## src/rtl/uart_pkg.sv

```systemverilog
// Shared types and constants for the UART receive path.
package uart_pkg;

  typedef enum logic [2:0] {
    IDLE,
    START,
    DATA,
    PARITY,
    STOP,
    WAIT_HIGH
  } rx_state_t;

  localparam int OVERSAMPLE = 16;
  localparam int MID_SAMPLE = 7;

  // Clocks per oversample tick, rounded to nearest.
  function automatic int calc_div(input int clk_freq_hz, input int baud);
    return (clk_freq_hz + (baud * OVERSAMPLE) / 2) / (baud * OVERSAMPLE);
  endfunction

endpackage

```

## src/rtl/sync_fifo.sv

```systemverilog
// Synchronous first-word-fall-through FIFO; head shows the oldest entry while non-empty.
// A push that finds the FIFO full (and no pop that cycle) is dropped and flagged on overrun.
module sync_fifo #(
  parameter int WIDTH = 8,
  parameter int DEPTH = 16
) (
  input  logic                     clk,
  input  logic                     reset,
  input  logic                     push,
  input  logic [WIDTH-1:0]         push_data,
  input  logic                     pop,
  output logic [WIDTH-1:0]         head,
  output logic                     full,
  output logic                     empty,
  output logic [$clog2(DEPTH):0]   count,
  output logic                     overrun
);

  localparam int AW = $clog2(DEPTH);
  localparam logic [AW:0] FULL_COUNT = (AW + 1)'(DEPTH);

  logic [WIDTH-1:0] mem [DEPTH];
  logic [AW-1:0]    wr_ptr;
  logic [AW-1:0]    rd_ptr;
  logic             do_push;
  logic             do_pop;

  assign empty   = (count == '0);
  assign full    = (count == FULL_COUNT);
  assign do_pop  = pop && !empty;
  // A pop in the same cycle frees the slot, so a full FIFO still accepts the push.
  assign do_push = push && (!full || do_pop);
  assign head    = empty ? '0 : mem[rd_ptr];

  always_ff @(posedge clk) begin
    if (do_push) mem[wr_ptr] <= push_data;
  end

  always_ff @(posedge clk or posedge reset) begin
    if (reset) begin
      wr_ptr  <= '0;
      rd_ptr  <= '0;
      count   <= '0;
      overrun <= 1'b0;
    end else begin
      overrun <= push && !do_push;
      if (do_push) wr_ptr <= wr_ptr + 1'b1;
      if (do_pop)  rd_ptr <= rd_ptr + 1'b1;
      case ({do_push, do_pop})
        2'b10:   count <= count + 1'b1;
        2'b01:   count <= count - 1'b1;
        default: count <= count;
      endcase
    end
  end

endmodule

```

## src/rtl/uart_rx_buffered.sv

```systemverilog
// 16x-oversampled RS-232 receiver feeding a FWFT byte FIFO for the port 0x01/0x02 read path.
// Define UART_RX_PARITY_EN to insert an even-parity bit between the data bits and stop.
//
// state     | meaning
// IDLE      | waiting for a start edge (only once armed)
// START     | confirming the start bit at mid-bit
// DATA      | shifting in 8 data bits, LSB first
// PARITY    | sampling the parity bit (parity build only)
// STOP      | sampling stop bit; push byte or flag error
// WAIT_HIGH | line held low after a bad stop bit; wait for idle
module uart_rx_buffered
  import uart_pkg::*;
#(
  parameter int CLK_FREQ_HZ = 12000000,
  parameter int BAUD        = 9600,
  parameter int OVERSAMPLE  = 16,
  parameter int FIFO_DEPTH  = 16
) (
  input  logic       clk,
  input  logic       reset,
  input  logic       rs232_rx,
  output logic [7:0] rx_data_out,
  output logic       rx_data_present,
  input  logic       read_rx_data_ack,
  output logic       rx_fifo_full,
  output logic       framing_error,
  output logic       overrun_error,
  output logic       parity_error
);

  localparam int DIV = calc_div(CLK_FREQ_HZ, BAUD);
  localparam int DW  = (DIV > 1) ? $clog2(DIV) : 1;
  localparam logic [DW-1:0] DIV_RELOAD = DW'(DIV - 1);
  localparam logic [3:0]    LAST_TICK  = 4'(OVERSAMPLE - 1);
  localparam logic [3:0]    MID_TICK   = 4'(MID_SAMPLE);
  localparam int CW = $clog2(FIFO_DEPTH) + 1;

  rx_state_t     state;
  logic          rx_meta;
  logic          rx_sync;
  logic [DW-1:0] div_cnt;
  logic          tick;
  logic          start_edge;
  logic          armed;
  logic          low_seen;
  logic [3:0]    tick_cnt;
  logic [2:0]    bit_idx;
  logic [7:0]    shift_reg;
  logic          push;
  logic          fifo_empty;
  logic [CW-1:0] fifo_count;
  logic          unused_count;

  always_ff @(posedge clk or posedge reset) begin
    if (reset) begin
      rx_meta <= 1'b1;
      rx_sync <= 1'b1;
    end else begin
      rx_meta <= rs232_rx;
      rx_sync <= rx_meta;
    end
  end

  assign tick       = (div_cnt == '0);
  assign start_edge = (state == IDLE) && armed && !rx_sync;

  // Down-counter reloads on the start edge so every sample is phase-aligned to it.
  always_ff @(posedge clk or posedge reset) begin
    if (reset)                    div_cnt <= DIV_RELOAD;
    else if (start_edge || tick)  div_cnt <= DIV_RELOAD;
    else                          div_cnt <= div_cnt - 1'b1;
  end

`ifdef UART_RX_PARITY_EN
  logic parity_bit;
`else
  assign parity_error = 1'b0;
`endif

  always_ff @(posedge clk or posedge reset) begin
    if (reset) begin
      state         <= IDLE;
      armed         <= 1'b0;
      low_seen      <= 1'b0;
      tick_cnt      <= '0;
      bit_idx       <= '0;
      shift_reg     <= '0;
      push          <= 1'b0;
      framing_error <= 1'b0;
`ifdef UART_RX_PARITY_EN
      parity_bit    <= 1'b0;
      parity_error  <= 1'b0;
`endif
    end else begin
      push          <= 1'b0;
      framing_error <= 1'b0;
`ifdef UART_RX_PARITY_EN
      parity_error  <= 1'b0;
`endif
      // Arm only after a full tick interval of idle line, so a frame cut by reset is ignored.
      if (!armed) begin
        if (tick) begin
          armed    <= rx_sync && !low_seen;
          low_seen <= 1'b0;
        end else if (!rx_sync) begin
          low_seen <= 1'b1;
        end
      end

      case (state)
        IDLE: begin
          if (armed && !rx_sync) begin
            state    <= START;
            tick_cnt <= '0;
          end
        end
        START: begin
          if (tick) begin
            if (tick_cnt == MID_TICK) begin
              tick_cnt <= '0;
              bit_idx  <= '0;
              state    <= rx_sync ? IDLE : DATA;
            end else begin
              tick_cnt <= tick_cnt + 1'b1;
            end
          end
        end
        DATA: begin
          if (tick) begin
            if (tick_cnt == LAST_TICK) begin
              tick_cnt  <= '0;
              shift_reg <= {rx_sync, shift_reg[7:1]};
              if (bit_idx == 3'd7) begin
`ifdef UART_RX_PARITY_EN
                state <= PARITY;
`else
                state <= STOP;
`endif
              end else begin
                bit_idx <= bit_idx + 1'b1;
              end
            end else begin
              tick_cnt <= tick_cnt + 1'b1;
            end
          end
        end
`ifdef UART_RX_PARITY_EN
        PARITY: begin
          if (tick) begin
            if (tick_cnt == LAST_TICK) begin
              tick_cnt   <= '0;
              parity_bit <= rx_sync;
              state      <= STOP;
            end else begin
              tick_cnt <= tick_cnt + 1'b1;
            end
          end
        end
`endif
        STOP: begin
          if (tick) begin
            if (tick_cnt == LAST_TICK) begin
              tick_cnt <= '0;
              if (rx_sync) begin
                state <= IDLE;
`ifdef UART_RX_PARITY_EN
                if (^{shift_reg, parity_bit}) parity_error <= 1'b1;
                else                          push         <= 1'b1;
`else
                push <= 1'b1;
`endif
              end else begin
                framing_error <= 1'b1;
                state         <= WAIT_HIGH;
              end
            end else begin
              tick_cnt <= tick_cnt + 1'b1;
            end
          end
        end
        WAIT_HIGH: begin
          if (rx_sync) state <= IDLE;
        end
        default: state <= IDLE;
      endcase
    end
  end

  sync_fifo #(
    .WIDTH (8),
    .DEPTH (FIFO_DEPTH)
  ) u_fifo (
    .clk       (clk),
    .reset     (reset),
    .push      (push),
    .push_data (shift_reg),
    .pop       (read_rx_data_ack),
    .head      (rx_data_out),
    .full      (rx_fifo_full),
    .empty     (fifo_empty),
    .count     (fifo_count),
    .overrun   (overrun_error)
  );

  assign rx_data_present = !fifo_empty;
  // Occupancy is only needed by a future TX-side user of the FIFO.
  assign unused_count    = ^fifo_count;

endmodule
```

## config.mk

```make
export PLATFORM = asap7
export DESIGN_NAME = uart_rx_buffered
export DESIGN_NICKNAME = d
export VERILOG_FILES = /design/src/rtl/uart_pkg.sv /design/src/rtl/sync_fifo.sv /design/src/rtl/uart_rx_buffered.sv
export SDC_FILE = /design/constraint.sdc
export NUM_CORES = 1
export LEC_CHECK = 0
export ABC_CLOCK_PERIOD_IN_PS = 770
export BUFFER_PORTS_ARGS = -buffer_cell BUFx2_ASAP7_75t_R
export CAP_MARGIN = 20
export CORE_MARGIN = 2.5
export CORE_UTILIZATION = 55
export CORNER = WC
export DETAILED_ROUTE_END_ITERATION = 16
export GPL_TIMING_DRIVEN = 0
export PLACE_DENSITY = 0.79
export SLEW_MARGIN = 20
export SYNTH_ARGS = -nofsm -noshare
export SYNTH_HDL_FRONTEND = slang
export SYNTH_SLANG_ARGS = --single-unit
```

## constraint.sdc

```tcl
# times in ps, capacitances in fF
create_clock -name clk -period 770 [get_ports clk]
set_clock_uncertainty 15 [all_clocks]
set_input_delay 77 -clock clk [delete_from_list [all_inputs] [get_ports clk]]
set_output_delay 77 -clock clk [all_outputs]
set_load 1 [all_outputs]
```

==> qor.yml <==
clk_latency_ps: 127
fp.dieArea_sq_um: 408.8
largest_register_ffs: 128
grt_pass1_wl_mm: 3.945
viasPerCell: 7.296
wl_per_cell_um: 2.149
cts_resized: 0
clock.fmax_mhz: 1453
vias: 8507
cp.required_ps: 678
ys_types: 40
die-width_um: 20.22
reg2reg_from: "u_fifo.count[2]$_DFFE_PP0P_"
clock-sinks: 173
setup_tns_ps: 0
final-setup-viol-count: 0
max_cap_viol_count: 0
fin_ws_ps: 81.64
layout.cells.non_filler: 1166
critPathKind: "reg -> out"
ant_nets: 0
p_per_area_nw_per_um2: 4269
drt_iter0_markers: 250
ff2ff_path_depth: 9
place_area_sq_um: 134.1
grt_pass1_vias: 7659
p_leak_nw: 1822
grt_setup_unrepaired: "no"
crit_path_max_fanout: 10
syn_inst: 956
hpwl_mm: 1.898
hold_end: "rx_meta$_DFF_PP1_"
dr.pass1.iters: 4
syn_area_sq_um: 127.4
reg2reg_to: "u_fifo.count[3]$_DFFE_PP0P_"
hold_viol_final: 0
yosys_warnings: 1
seq_area_sq_um: 54.38
cp-end-kind: "primary output"
drive_gt1_share_pct: 36.55
worstSetupStartpointType: "flop"
multiInputGateArea_sq_um: 63.35
cts_buffer_depth: 2
ys_seq_area_share_pct: 42.69
async_flop_share_pct: 26.01
avgSynthCellArea_sq_um: 0.1333
gp_congestion: 0.6050
nets: 1049
cts_tree: "built"
period_share_pct: 89.40
final_area_sq_um: 140.0
postRouteWirelength_mm: 2.506
portBuffers: 15
antennaDiodeCount: 0
grt_max_degree: 19
dpl_worst_slack_ps: 179.5
dr_wl_m3_mm: 1.216
start_util_pct: 56.54
gr-total-overflow: 0
fin_crit_ps: 688.4
grt.total_usage_pct: 7.486
clk_pin_slew_ps: 27
cts_setup_buffers: 0
r2r_slack_ps: 178
area_delta_synth_final_pct: 9.888
slew_headroom_pct: 55.24
hold_buffers: 7
hp-class: "in -> reg"
synth-seq-cells: 173
worst_pin_slew_ps: 143.2
coreArea_sq_um: 225.3
wl_m2_um: 978
worstHoldStart: "rs232_rx"
holdPathStages: 4
numCtsBuffers: 17
status: "finished, final reports clean"
peakVddDrop_uv: 2438
post-place-cells: 1127
slew_viol_final: 0
pin_count: 17
ys.flop_type: "DFFHQNx1"
h-tree-depth: 4
row_count: 55
wl_m4_um: 286
fillers: 1147
dieHeight_um: 20.22
critical_path_arrival_ps: 596
cts-root-buf: "BUFx4"
post-route-drc-count: 0
cell usage in the layout (no fill, tap or decap), types with 3 or more instances in the layout:
master,n
OR3x1,49
BUFx2,64
NOR2x1,11
TIEHIx1,45
OA211x2,67
OAI21x1,4
AO21x1,15
AOI21x1,111
NAND3x1,3
AND4x1,6
NAND2x2,3
AND2x2,125
AND3x1,38
NAND2x1,104
BUFx8,3
OR4x1,4
DFFASRHQNx1,45
BUFx3,12
OR2x2,3
INVx5,3
BUFx10,17
INVx1,95
XNOR2x2,9
OA21x2,50
DFFHQNx1,128
XNOR2x1,3
INVx4,3
BUFx6f,4
metrics by stage:
| step | hold slack (ps) | utilization (%) | power [mW] |
|---|---|---|---|
| after floorplan | 43.14 | - | 0.3828 |
| after global placement | 54.39 | 59.30 | 0.4246 |
| after detailed placement | 55.62 | 59.52 | 0.4264 |
| after CTS | 9.051 | 62.13 | 0.5971 |
| after global routing | 6.220 | 62.13 | 0.6148 |
| final | 13.53 | 62.13 | 0.5976 |
worst max-delay path: stages, from the launching register on:
cell and delay, ps:
DFFASRHQNx1 127, INVx1 57, BUFx2 64, OA211x2 68, OR3x1 57, AND3x1 31, OA21x2 35, BUFx2 30
cells in the mapped netlist (4+ instances only):
library cell	count	share of area (%)
INVx1	96	3.3
NOR2x1	11	0.76
AO21x1	15	1.0
BUFx2	41	2.3
AND2x2	125	8.6
AND4x1	6	0.48
DFFHQNx1	128	29
OR3x1	49	3.4
NAND2x1	104	7.1
AOI21x1	111	10
OA21x2	50	4.0
AND3x1	38	2.6
DFFASRHQNx1	45	13
OAI21x1	4	0.37
OA211x2	67	6.1
BUFx3	12	0.82
XNOR2x2	9	1.1
OR4x1	4	0.32
BUFx6f	4	0.46
report_power, final:
group	internal, mW	switching (mW)
clock network	0.0932	0.0824
registers	0.202	0.00607
logic	0.107	0.105
total	0.402	0.193
cells by family (layout without fill, tap and decap cells):
kind of cell,Yosys count,in the layout,synth area share (%)
AOI/OAI and AO/OA,253,253,22.34
and+or+nand+nor,357,357,25.52
buffers and inverters,157,213,7.519
adders and majority gates,2,2,0.3204
other,2,46,0.06867
xor gates and xnor gates,12,12,1.545
DFF,173,173,42.69
worst max-delay path by stage:
stage	cells after the start	start	end
final	7	u_fifo.rd_ptr[0]$_DFFE_PP0P_	rx_data_out[2]
after global routing	7	u_fifo.rd_ptr[0]$_DFFE_PP0P_	rx_data_out[5]
after CTS	7	u_fifo.rd_ptr[0]$_DFFE_PP0P_	rx_data_out[2]
after detailed placement	9	u_fifo.count[2]$_DFFE_PP0P_	u_fifo.count[3]$_DFFE_PP0P_
after global placement	9	u_fifo.count[2]$_DFFE_PP0P_	u_fifo.count[3]$_DFFE_PP0P_
after floorplan	9	u_fifo.count[2]$_DFFE_PP0P_	u_fifo.count[3]$_DFFE_PP0P_
area by class of cell:
cell class,instances,area share [%]
timing repair buffer,24,1.479
buffer,61,3.843
sequential,173,38.85
tap,110,2.291
clock buffer,22,2.979
tie,46,1.437
clock inverter,10,0.8540
multi-input combinational,624,45.25
inverter,96,3.020
per-layer routing:
metal / vias up / GRT usage, % / share of wire, %
M1: 3291 / - / -
M2: 4711 / 18.05 / 39
M3: 475 / 14.82 / 49
M4: 30 / 2.249 / 11
M5: 0 / 1.158 / 0.96
M6: 0 / 0 / 0
M7: - / 0 / 0
(Power assumes the default switching activity.)
